$ cat src/rtl/friscv_pkg.sv
// Shared definitions for the FRISC-V juice machine: controller state encoding,
// juice identifiers and a small constant-evaluation helper.
package friscv_pkg;

    typedef enum logic [2:0] {
        DESLIGADO = 3'd0,
        OCIOSO    = 3'd1,
        BOMBA_1   = 3'd2,
        BOMBA_2   = 3'd3,
        PAUSA     = 3'd4
    } estado_t;

    localparam logic [1:0] SUCO_1 = 2'd1;
    localparam logic [1:0] SUCO_2 = 2'd2;

    function automatic int maior(input int a, input int b);
        return (a > b) ? a : b;
    endfunction

endpackage

$ cat src/rtl/detector_borda.sv
// Single-bit rising-edge detector. History resets to 1 so that a level already
// high when reset is released never looks like a fresh press.
module detector_borda (
    input  logic clk_i,
    input  logic rst_n_i,
    input  logic d_i,
    output logic borda_o
);

    logic hist_q;

    // History register: previous sample of the input
    always_ff @(posedge clk_i or negedge rst_n_i) begin
        if (!rst_n_i) begin
            hist_q <= 1'b1;
        end else begin
            hist_q <= d_i;
        end
    end

    assign borda_o = d_i & ~hist_q;

endmodule

$ cat src/rtl/controle_bombas.sv
// Dispense sequencer: turns juice-button presses into timed, mutually
// exclusive pump activations with a mandatory pause between dispenses.
module controle_bombas
    import friscv_pkg::*;
#(
    parameter int T_BOMBA = 100,
    parameter int T_PAUSA = 10
) (
    input  logic       clock,
    input  logic       reset,
    input  logic       liga,
    input  logic       pedido_1,
    input  logic       pedido_2,
    output logic       ativa_bomba_1,
    output logic       ativa_bomba_2,
    output logic       pronto,
    output logic [2:0] db_estado,
    output logic [1:0] db_pendentes
);

    localparam int CW = $clog2(maior(T_BOMBA, T_PAUSA) + 1);
    localparam logic [CW-1:0] FIM_BOMBA = CW'(T_BOMBA - 1);
    localparam logic [CW-1:0] FIM_PAUSA = CW'(T_PAUSA - 1);

    estado_t       estado_q;
    logic [CW-1:0] cnt_q;
    logic          pend_1_q;
    logic          pend_2_q;
    logic [1:0]    ultimo_q;
    logic          borda_1;
    logic          borda_2;
    logic          captura_1;
    logic          captura_2;

    detector_borda u_borda_1 (
        .clk_i   (clock),
        .rst_n_i (reset),
        .d_i     (pedido_1),
        .borda_o (borda_1)
    );

    detector_borda u_borda_2 (
        .clk_i   (clock),
        .rst_n_i (reset),
        .d_i     (pedido_2),
        .borda_o (borda_2)
    );

    // A press is only taken while enabled, out of DESLIGADO and not already pouring that juice
    assign captura_1 = borda_1 & liga & (estado_q != DESLIGADO) & (estado_q != BOMBA_1);
    assign captura_2 = borda_2 & liga & (estado_q != DESLIGADO) & (estado_q != BOMBA_2);

    // Sequencer FSM with phase counter, pending requests and last-served juice
    always_ff @(posedge clock or negedge reset) begin
        if (!reset) begin
            estado_q <= DESLIGADO;
            cnt_q    <= '0;
            pend_1_q <= 1'b0;
            pend_2_q <= 1'b0;
            ultimo_q <= SUCO_2;
        end else if (!liga) begin
            estado_q <= DESLIGADO;
            cnt_q    <= '0;
            pend_1_q <= 1'b0;
            pend_2_q <= 1'b0;
        end else begin
            pend_1_q <= pend_1_q | captura_1;
            pend_2_q <= pend_2_q | captura_2;
            case (estado_q)
                DESLIGADO: begin
                    estado_q <= OCIOSO;
                    cnt_q    <= '0;
                end
                OCIOSO: begin
                    cnt_q <= '0;
                    // Entering a pump consumes its pending bit; ties go to the juice not served last
                    if (pend_1_q && (!pend_2_q || (ultimo_q == SUCO_2))) begin
                        estado_q <= BOMBA_1;
                        pend_1_q <= 1'b0;
                    end else if (pend_2_q) begin
                        estado_q <= BOMBA_2;
                        pend_2_q <= 1'b0;
                    end else begin
                        estado_q <= OCIOSO;
                    end
                end
                BOMBA_1, BOMBA_2: begin
                    if (cnt_q == FIM_BOMBA) begin
                        estado_q <= PAUSA;
                        cnt_q    <= '0;
                        ultimo_q <= (estado_q == BOMBA_1) ? SUCO_1 : SUCO_2;
                    end else begin
                        cnt_q <= cnt_q + CW'(1);
                    end
                end
                PAUSA: begin
                    if (cnt_q == FIM_PAUSA) begin
                        estado_q <= OCIOSO;
                        cnt_q    <= '0;
                    end else begin
                        cnt_q <= cnt_q + CW'(1);
                    end
                end
                default: begin
                    estado_q <= DESLIGADO;
                    cnt_q    <= '0;
                end
            endcase
        end
    end

    assign ativa_bomba_1 = (estado_q == BOMBA_1);
    assign ativa_bomba_2 = (estado_q == BOMBA_2);
    assign pronto        = (estado_q == OCIOSO);
    assign db_estado     = estado_q;
    assign db_pendentes  = {pend_2_q, pend_1_q};

endmodule

$ cat config.mk
export PLATFORM = asap7
export DESIGN_NAME = controle_bombas
export DESIGN_NICKNAME = d
export VERILOG_FILES = /design/src/rtl/friscv_pkg.sv /design/src/rtl/detector_borda.sv /design/src/rtl/controle_bombas.sv
export SDC_FILE = /design/constraint.sdc
export NUM_CORES = 1
export LEC_CHECK = 0
export BUFFER_PORTS_ARGS = -buffer_cell BUFx2_ASAP7_75t_R
export CELL_PAD_IN_SITES_DETAIL_PLACEMENT = 1
export CELL_PAD_IN_SITES_GLOBAL_PLACEMENT = 1
export CORE_MARGIN = 2.5
export CORE_UTILIZATION = 46
export CORNER = WC
export DETAILED_ROUTE_END_ITERATION = 6
export HOLD_SLACK_MARGIN = 8.0
export PLACE_DENSITY = 0.85
export SLEW_MARGIN = 40
export SYNTH_ARGS = -nofsm -noshare
export SYNTH_HDL_FRONTEND = slang
export SYNTH_SLANG_ARGS = --single-unit
$ cat constraint.sdc
# times in ps, capacitances in fF
create_clock -name clock -period 470 [get_ports clock]
set_input_delay 23.5 -clock clock [delete_from_list [all_inputs] [get_ports clock]]
set_output_delay 23.5 -clock clock [all_outputs]
set_load 2 [all_outputs]
After elaboration in Yosys (flattened, before gate mapping)
Cells that the tools add are included.
{ "classes": {"muxes": 18, "n_eq_ne": 11, "n_addsub": 1, "reduce_logical": 8, "n_bitwise": 12} }
{ "op_table": {"columns": ["op", "count"], "rows": [
  ["2-to-1 mux 7 bit", 3],
  ["case mux 7 bit (2 select lines)", 1],
  ["case mux 3 bit (4 select lines)", 1],
  ["2-to-1 mux 3 bit", 3],
  ["bitwise AND 1 bit", 8],
  ["adder 7 x 1 -> 7 bit (second input constant)", 1],
  ["equality test 7 x 4 -> 1 bit (second input constant)", 1],
  ["equality test 7 bit (second input constant)", 1],
  ["2-to-1 mux 1 bit", 7],
  ["equality test 3 x 2 -> 1 bit (second input constant)", 2],
  ["2-to-1 mux 2 bit", 3],
  ["inequality test 3 x 2 -> 1 bit (second input constant)", 2],
  ["inequality test 3 bit (second input constant)", 2],
  ["equality test 3 x 1 -> 1 bit (second input constant)", 1],
  ["equality test 3 bit (second input constant)", 1],
  ["logical NOT 3 bit", 1],
  ["AND reduction 3 bit", 1],
  ["nonzero test 3 bit", 1],
  ["equality test 2 bit (second input constant)", 1],
  ["inverter 1 bit", 2],
  ["OR 1 bit", 2],
  ["AND reduction 2 bit", 1],
  ["OR reduction 2 bit", 1],
  ["logical AND 1 bit", 1],
  ["other kinds (2)", 2]
]} }
{ "word_totals": {"out_inout_bits": 8, "regBits": 16, "input_bits": 5, "word_cells": 57} }

Logic depth before layout (Yosys ltp)
Gate-level depths: netlist of the first run.
{ "logic_depth": {"ltp_word": 10, "depth_mapped": 6, "depth_no_buf": 4} }

By module
A second synthesis of the first run with hierarchy kept.
{ "unflattened": {"hier_cells": 100, "area_unflattened_um2": 13.953} }
{ "modules_own_cells": {"columns": ["module", "cells_each", "area_per_inst_um2", "n_inst", "seq_area_each_um2"], "rows": [
  ["controle_bombas", 94, 12.816, 1, 5.307],
  ["detector_borda", 3, 0.569, 2, 0.379]
]} }

Least setup slack after synthesis of the first run
No wires, ideal clock.
{ "synth_path": {"kind": "reg2reg", "start": "register cnt_q[0]", "end": "register cnt_q[6]", "required_ps": 459.4, "setup_slack_ps": 87.5, "period_less_slack_ps": 382.5, "arrival_ps": 371.9, "n_path_buf": 2, "setup_ps": 10.6, "path_stages_with_launch": 7, "path_cell_list": "DFFASRHQNx1 BUFx6f OR4x2 OR2x2 OR3x1 OA211x2 BUFx6f"} }
{ "synth_via": {"elab_chain_cells": 4, "elab_cells_between_ends": 7, "classes_between": "add/sub: 1; eq/ne: 2; mux: 4"} }
{ "synth_rtl": {"columns": ["element", "line", "rtl"], "rows": [
  ["start, declared", "controle_bombas.sv:26", "logic [CW-1:0] cnt_q;"],
  ["start signal, assigned", "controle_bombas.sv:93", "cnt_q <= cnt_q + CW'(1);"],
  ["start signal, assigned", "controle_bombas.sv:101", "cnt_q <= cnt_q + CW'(1);"],
  ["adder 7 x 1 -> 7 bit (tied with other cells)", "controle_bombas.sv:93, controle_bombas.sv:101", null],
  ["2-to-1 mux 7 bit (on tied branches)", "controle_bombas.sv:97, controle_bombas.sv:88", null],
  ["case mux 7 bit (2 select lines) (*)", "controle_bombas.sv:69", "case (estado_q)"],
  ["2-to-1 mux 7 bit (*)", "controle_bombas.sv:61", "end else if (!liga) begin"]
]} }
Every way passes the cells marked *; elsewhere a longest branch is shown, timed or not.
A chain may end at the register's enable or synchronous reset.

Worst setup path after layout of the first run
Same ends and word-level chain as after synthesis.

==> reports/summary.md, run 1 <==
Clock network latency to the later pin of the worst-skew pair: 63 ps. Measured along the y axis, the die boundary spans 10.5 um. The first routing iteration left 24 violations.

The post-synthesis area per instance came out at 0.142 um2. The run gives 19 as the number of rows in the core area. In this run the clock root is driven by a BUFx2_ASAP7_75t_R.

The tools report the data arrival time of the worst path as 440 ps. The all-layer global routing usage is 3.32%, and the design area is 16.5 um2. The number of nets with antenna violations after routing was 0; the placement-stage cell area was 15.7 um2.

The worst supply voltage drop on vdd is 1.64 mV. The type of element capturing the critical path was a flip-flop. Cells with a size suffix above 1 make up 38.3% of the layout. The smallest clock period supported by the final layout is computed as 381 ps. Across the run, the number of max-cap violations was 0. The worst setup path is launched from a flip-flop. Setup repair after global routing left no endpoint under its margin.

Once the floorplan was initialized, standard cells occupied 49.7% of the core. Dividing total power by cell area gives a power density of 2900 mW/mm2. The floorplan step defined a die boundary enclosing 110 um2.

After synthesis, the largest family of logic cells by area is compound AO/OA/AOI/OAI gates. The synthesized netlist devotes 21.1% of its cell area to compound gates. The width of the die works out to 10.5 um. The post-synthesis sequential element count was 16. Setup violations remaining at the end of the flow were counted as 0.

The critical path is of the flip-flop to flip-flop type. The worst pin sits at a relative slew slack of 59.4%. The final number of hold-violating endpoints was 0; the leakage power was 0.164 uW.

Count of input and output buffers: 12. Share of the cycle needed by the critical path after routing: 81.1%. Counting distinct cell types in the post-synthesis netlist gives 25. The clock passes through at most 2 buffers.

The placeable core region is 27.7 um2. The run gives 13 as the number of I/O pins. For the pin with the worst max-slew slack, the measured transition is 130 ps. For the maximum clock frequency, the log shows 2620 MHz. At the worst endpoint, the required time is 529 ps.

The post-synthesis simple-gate area fraction is 20.9%. Accumulated negative setup slack: 0 ps. TritonCTS built the clock tree.

Of the total synthesized cell area, the portion taken by full adders, half adders and majority gates is 0%. The detailed-route vias per instance was 5.79. From synthesis to final layout, the design area changed by 20.2%. For the maximum number of pins on one net before global-route repair, the log shows 17.

After synthesis, flip-flops and latches occupy 44.1% of the total area. The number of H-tree levels was 1. The clock drives 16 sinks. Largest fanout on the critical path: 7.

Dividing the detail-routed wire length by the instance count gives 1.78 um. The via count of the first global-routing pass was 920; the total number of vias was 961. The run finished with clean final reports. For the final global-route overflow total, the log shows 0.

The final count of pins violating max slew came out at 0. The library cells used most frequently in the layout, excluding fill and tap cells, are BUFx2_ASAP7_75t_R, DFFASRHQNx1_ASAP7_75t_R, TIEHIx1_ASAP7_75t_R. Detailed placement finished with a half-perimeter wire length of 221 um.

Wires add up to 296 um. The first global-routing pass estimated 479 um of wire. Synthesis produced 97 cells. Leaving out fill and tap cells, the most frequent cell in the layout is BUFx2_ASAP7_75t_R. The synthesized area was 13.8 um2. The tightest hold path in the finished design has a slack of 10.6 ps. For this run, design rule violations remaining after detail routing come to 0. Total power for the finished layout comes to 48.0 uW. In this run the worst setup path begins at cnt_q[0]$_DFF_PN0_. The run gives 5.16 ps as the final clock skew. Of the total synthesized cell area, the portion taken by XOR and XNOR cells is 3.50%. The logs give 3 for the number of buffers inserted during clock tree synthesis and 0.469 for the routability congestion estimate from global placement. The synthesis warning total is 1, and the worst setup timing slack at the placement stage is 94.1 ps.

In the final design database the tool counted 135 nets. For the number of antenna repair diodes, the log shows 0. The startpoint identified for the worst register-to-register timing path is cnt_q[0]$_DFF_PN0_. For this run, the detailed router's first-pass iteration total came to 2.

The clock-pin slew reported for the worst setup and hold paths after clock tree synthesis came out at 43 ps. Type of the most critical hold path: input pin to asynchronous set/reset pin. For the post-route worst setup slack, the log shows 88.9 ps.
## per-layer routing
layer / GRT usage, % / wire length [um] / up-vias
M1: - / - / 373
M2: 7.31 / 123 / 538
M3: 6.18 / 135 / 44
M4: 1.89 / 31 / 6
M5: 0.808 / 6 / 0
M6: 0 / 0 / 0
M7: 0 / 0 / -
## synth_stat cells (all sizes together)
| library cell | count | area (um2) |
|---|---|---|
| AND2 | 2 | 0.175 |
| OR3 | 4 | 0.350 |
| NOR3 | 1 | 0.160 |
| XOR2 | 1 | 0.160 |
| AOI21 | 1 | 0.117 |
| OA211 | 6 | 0.700 |
| NAND2 | 7 | 0.612 |
| AND5 | 1 | 0.292 |
| XNOR2 | 2 | 0.321 |
| INV | 12 | 0.525 |
| BUF | 10 | 0.875 |
| OA21 | 7 | 0.714 |
| DFFASRHQN | 16 | 6.07 |
| NOR2 | 2 | 0.175 |
| AND3 | 7 | 0.612 |
| TIEHI | 1 | 0.0437 |
| AOI221 | 1 | 0.204 |
| AND4 | 2 | 0.204 |
| AOI211 | 1 | 0.175 |
| AO33 | 1 | 0.146 |
| OAI21 | 2 | 0.233 |
| OR4 | 1 | 0.117 |
| AO21 | 7 | 0.612 |
| OR2 | 2 | 0.175 |
## sequential cells by signal (all words and copies together) (netlist names)
| register | count |
|---|---|
| pend_1_q | 1 |
| cnt_q | 7 |
| db_estado | 3 |
| u_borda_2.hist_q | 1 |
| ultimo_q | 2 |
| u_borda_1.hist_q | 1 |
| pend_2_q | 1 |
## where the power goes
part,internal [uW],switching (uW)
registers,20.1,1.05
logic,5.53,6.55
clock network,5.16,9.43
total,30.8,17.0
## cells by family after synthesis
family | Yosys count
DFF | 16
xor gates and xnor gates | 3
buffers and inverters | 22
and+or+nand+nor | 29
AOI/OAI and AO/OA | 26
other | 1
## final timing paths
check	end	slack, ps	cells after the start
max reg2reg	cnt_q[6]$_DFF_PN0_	89	4
min reg2reg	cnt_q[3]$_DFF_PN0_	103	1
max	cnt_q[6]$_DFF_PN0_	89	4
min	cnt_q[4]$_DFF_PN0_	11	3
max in group asynchronous	u_borda_2.hist_q$_DFF_PN1_	392	3
min in group clock	pend_2_q$_DFF_PN0_	26	3
## cell type report
type	instances	area (um2)
Sequential cell	16	6.07
Multi-Input combinational cell	58	6.25
Inverter	12	0.525
Clock buffer	3	0.219
Timing Repair Buffer	23	1.68
Fill cell	216	11.2
Tie cell	16	0.700
Tap cell	38	1.11
## critical path, stage by stage, from the launching register on
cell,delay [ps]
DFFASRHQNx1_ASAP7_75t_R,137
OR4x2_ASAP7_75t_R,91
OR2x2_ASAP7_75t_R,49
OR3x1_ASAP7_75t_R,45
OA211x2_ASAP7_75t_R,53
## through the flow
stage | instances | utilization, %
global route | 166 | 59.7
floorplan | 112 | -
CTS | 165 | 59.5
finish | 166 | 59.7
detailed placement | 154 | 56.6
global placement | 154 | 56.6
## what timing repair did
| action | in CTS | in global routing |
|---|---|---|
| gates resized for setup | 0 | 0 |
| hold buffers | 8 | 1 |
| hold endpoints to repair | 19 | 1 |
| setup buffers | 0 | 0 |
No activity file was read; power rests on OpenSTA's default activity.
==> inputs of run 2 (changes only) <==
Settings changed: ABC_AREA set to 1, CORE_ASPECT_RATIO set to 0.5, CORE_UTILIZATION 46 to 47, PLACE_DENSITY 0.85 to 0.86.
Clock period 470 ps to 380 ps, I/O delays scaled along.
==> reports/summary.md, run 2 <==
The run finished with clean final reports. The number of remaining DRC errors was 0 (unchanged). The run gives 8.45 ps (+3.30 ps) as the final clock skew. The first-pass GRT wire length is 581 um (+21%), and the count of input and output buffers is 12 (unchanged). The headroom to the max-slew limit was 59.0% (-0.42 points). The detailed-route vias per instance works out to 6.20 (+7.0%).

The number of antenna repair diodes came out at 0 (unchanged). Area overhead of the layout relative to synthesis: 20.3% (about the same). The maximum number of pins on one net before global-route repair came out at 17 (unchanged). The logs give 364 um (+23%) for the total routed wirelength and 2750 MHz (+4.8%) for the maximum clock frequency. Share of the cycle needed by the critical path after routing: 95.7% (+15 points).

The starting DRC count in detailed routing is 10 (-58%). The share of the synthesized area in the top cell type was 37.1% (-7.0 points); the number of nets in the final layout was 167 (+24%). The placeable core region was 31.2 um2 (+13%).

The data arrival time of the worst path was 399 ps (-41 ps). TritonCTS built the clock tree. The root buffer cell chosen for the clock tree is BUFx2_ASAP7_75t_R.

The buffers plus inverters on the worst setup path is 1 (+1), and the width of the die is 13.3 um (+27%). For the count of distinct cell types in the synthesized netlist, the log shows 30 (+20%). The run gives 415 ps (-114 ps) as the required time of the critical path. cnt_q holds more flip-flops than any other register. The largest fanout on the critical path came out at 5 (-2).

The maximum root-to-sink buffer count is 2 (unchanged), and the post-synthesis sequential element count is 16 (unchanged). The run gives 0 (unchanged) as the number of max-cap violations. The power density of the placed cells was 3470 mW/mm2 (+20%); the routability congestion estimate from global placement was 0.520 (+11%).

The clock network latency to the later pin of the worst-skew pair came out at 69 ps (+6 ps). The run gives 0 (unchanged) as the number of setup violations in the final report. The family of cells with the greatest summed delay on the critical path was flip-flops. The cell count after synthesis was 120 (+24%); the final critical delay including setup and external delays was 364 ps (-17.4 ps). The critical path's largest stage delay came out at 150 ps (+13 ps). The worst hold path passes through 4 cells. The detailed placer's ending HPWL was 268 um (+21%); the number of sinks driven by the clock tree was 16 (unchanged). The floorplan die area is 122 um2 (+12%). The commonest cells after synthesis are DFFASRHQNx1_ASAP7_75t_R, NAND2x1_ASAP7_75t_R, NOR2x1_ASAP7_75t_R, INVx1_ASAP7_75t_R, AOI21x1_ASAP7_75t_R. In the layout the commonest cells are BUFx2_ASAP7_75t_R, NAND2x1_ASAP7_75t_R, DFFASRHQNx1_ASAP7_75t_R, TIEHIx1_ASAP7_75t_R, NOR2x1_ASAP7_75t_R. Worst reg-to-reg path cell count: 5 (+1).

Flip-flop count of the largest register, all copies and words added: 7 (unchanged). The tools report the synthesis warning total as 1 (unchanged). Walking the worst path, the cells encountered are INVx1 > NOR3x1 > AOI21x1 > OAI21x1 > OAI21x1. Number of rows in the core area: 14 (-5). The min-delay analysis places its worst path in the category input pin to flip-flop.

The number of nets with antenna violations after routing was 0 (unchanged). The clock-pin slew reported for the worst setup and hold paths after clock tree synthesis is 52 ps (+9 ps). The cell count along the critical path was 5 (+1); the number of cells in the finished layout apart from fillers was 189 (+14%). After synthesis, the cell types taking the most area are DFFASRHQNx1_ASAP7_75t_R, NAND2x1_ASAP7_75t_R, NOR2x1_ASAP7_75t_R. The number of buffers inserted during clock tree synthesis is 3 (unchanged), and the fraction of layout instances using a drive strength above 1 is 36.6% (-1.6 points). The share of the yosys chip area belonging to registers is 37.1% (-7.0 points), and the via count of the first global-routing pass is 1098 (+19%). The chip height came out at 9.17 um (-12%). The synthesized area is 16.3 um2 (+19%), and the all-layer global routing usage is 3.71% (+0.40 points). The tools report the worst supply voltage drop on vdd as 0.981 mV (-40%). The final global-route overflow total came out at 0 (unchanged). The run gives 250 (+16%) as the filler cell count in the final layout. Setup repair after global routing left no endpoint under its margin.

The library cell used most frequently in the layout, excluding fill and tap cells, is BUFx2_ASAP7_75t_R. The final count of pins violating max slew was 0 (unchanged); the accumulated negative setup slack was 0 ps (unchanged). Critical path start-end classification: flip-flop to flip-flop. DFFASRHQNx1_ASAP7_75t_R takes more of the synthesized area than any other cell. The average routed wire per standard cell is 1.93 um (+8.0%). The final number of hold-violating endpoints is 0 (unchanged).

The final core utilization is 62.9% (+3.2 points), and the post-synthesis area per instance is 0.136 um2 (-4.0%). For the number of I/O pins, the log shows 13 (unchanged). Type of element capturing the critical path: a flip-flop. Number of H-tree levels: 1 (unchanged). The sort of element at the start of the critical path was a flip-flop.

Number of cells in the design after placement: 171 (+11%). For this run, the leading register cell type out of synthesis is DFFASRHQNx1_ASAP7_75t_R. The fraction of registers with async set or reset after synthesis is 100% (unchanged). For the starting utilization of the core area, the log shows 52.3% (+2.6 points). Leakage power: 0.223 uW (+36%).

Most prevalent standard cell on the critical path: OAI21x1_ASAP7_75t_R. The first-pass iteration count of the detailed router is 3 (+1), and the transition time at the pin with the least slew margin is 131 ps (+1.34 ps). The total number of vias is 1171 (+22%). The cell with the largest stage delay on the worst path is DFFASRHQNx1_ASAP7_75t_R.
-- run 2: cell types whose count changed after synthesis, moves of 4 or more --
cell and delta:
AND3x1_ASAP7_75t_R -5, AOI21x1_ASAP7_75t_R +7, BUFx2_ASAP7_75t_R -4, NAND2x1_ASAP7_75t_R +9, NOR2x1_ASAP7_75t_R +13, OA211x2_ASAP7_75t_R -4
OA21x2_ASAP7_75t_R -6, OAI21x1_ASAP7_75t_R +5
-- run 2: report_power, final --
group | switching [uW] | internal [uW]
registers | 1.03 | 25.2
clock network | 13.6 | 13.2
logic | 8.66 | 6.20
-- run 2: what timing repair did --
| item | CTS | global route |
|---|---|---|
| hold endpoints to repair | 25 | 0 |
| hold buffers | 10 | 0 |
| setup buffers | 3 | 1 |
| setup endpoints to repair | 1 | 1 |
| gates resized for setup | 0 | 0 |
-- run 2: kinds of logic (layout without fill, tap and decap cells) --
kind of cell	count (synthesis)	after routing	share of synthesized area, %
and+or+nand+nor	51	51	33.1
other	1	16	0.268
xor gates and xnor gates	2	2	1.96
AOI/OAI and AO/OA	24	24	16.4
DFF	16	16	37.1
buffers and inverters	26	52	11.2
-- run 2: final timing paths --
check / from / end / slack [ps]
worst max-delay path: cnt_q[1]$_DFF_PN0_ / db_estado[1]$_DFFE_PN0P_ / 16
min in group asynchronous: reset / cnt_q[6]$_DFF_PN0_ / 21
max in group asynchronous: reset / ultimo_q[1]$_DFFE_PN1P_ / 280
worst min register to register: ultimo_q[0]$_DFFE_PN0P_ / ultimo_q[0]$_DFFE_PN0P_ / 86
worst max register to register: cnt_q[1]$_DFF_PN0_ / db_estado[1]$_DFFE_PN0P_ / 16
worst min-delay path: liga / cnt_q[5]$_DFF_PN0_ / 19
-- run 2: layout make-up --
type,instances,area (um2),share of cell area [%]
Clock buffer,4,0.394,2.00
Inverter,18,0.977,4.97
Multi-Input combinational cell,77,8.41,42.8
Sequential cell,16,6.07,30.9
Tap cell,28,0.816,4.15
Tie cell,16,0.700,3.56
Timing Repair Buffer,30,2.29,11.6
-- run 2: tightest hold or removal path, cell delays in order --
cell and delay (ps):
BUFx2_ASAP7_75t_R 23, BUFx2_ASAP7_75t_R 32, OAI21x1_ASAP7_75t_R 27, AOI21x1_ASAP7_75t_R 18
-- run 2: metrics by stage --
stage	total power (uW)	setup slack (ps)	hold slack, ps	cell area, um2
after floorplan	37.0	45.7	-23.8	17.0
after global placement	39.7	30.7	27.9	18.1
after detailed placement	39.9	23.5	28.1	18.1
after CTS	67.7	9.45	18.6	19.6
after global routing	70.4	3.88	18.2	19.7
final	68.2	16.2	18.9	19.7
-- run 2: per-layer routing --
| metal | vias up | wire length (um) | GRT usage [%] |
|---|---|---|---|
| M7 | - | 0 | 0 |
| M6 | 0 | 0 | 0 |
| M5 | 0 | 13 | 0.987 |
| M4 | 18 | 29 | 1.58 |
| M3 | 65 | 199 | 7.95 |
| M2 | 654 | 122 | 7.34 |
| M1 | 434 | - | - |
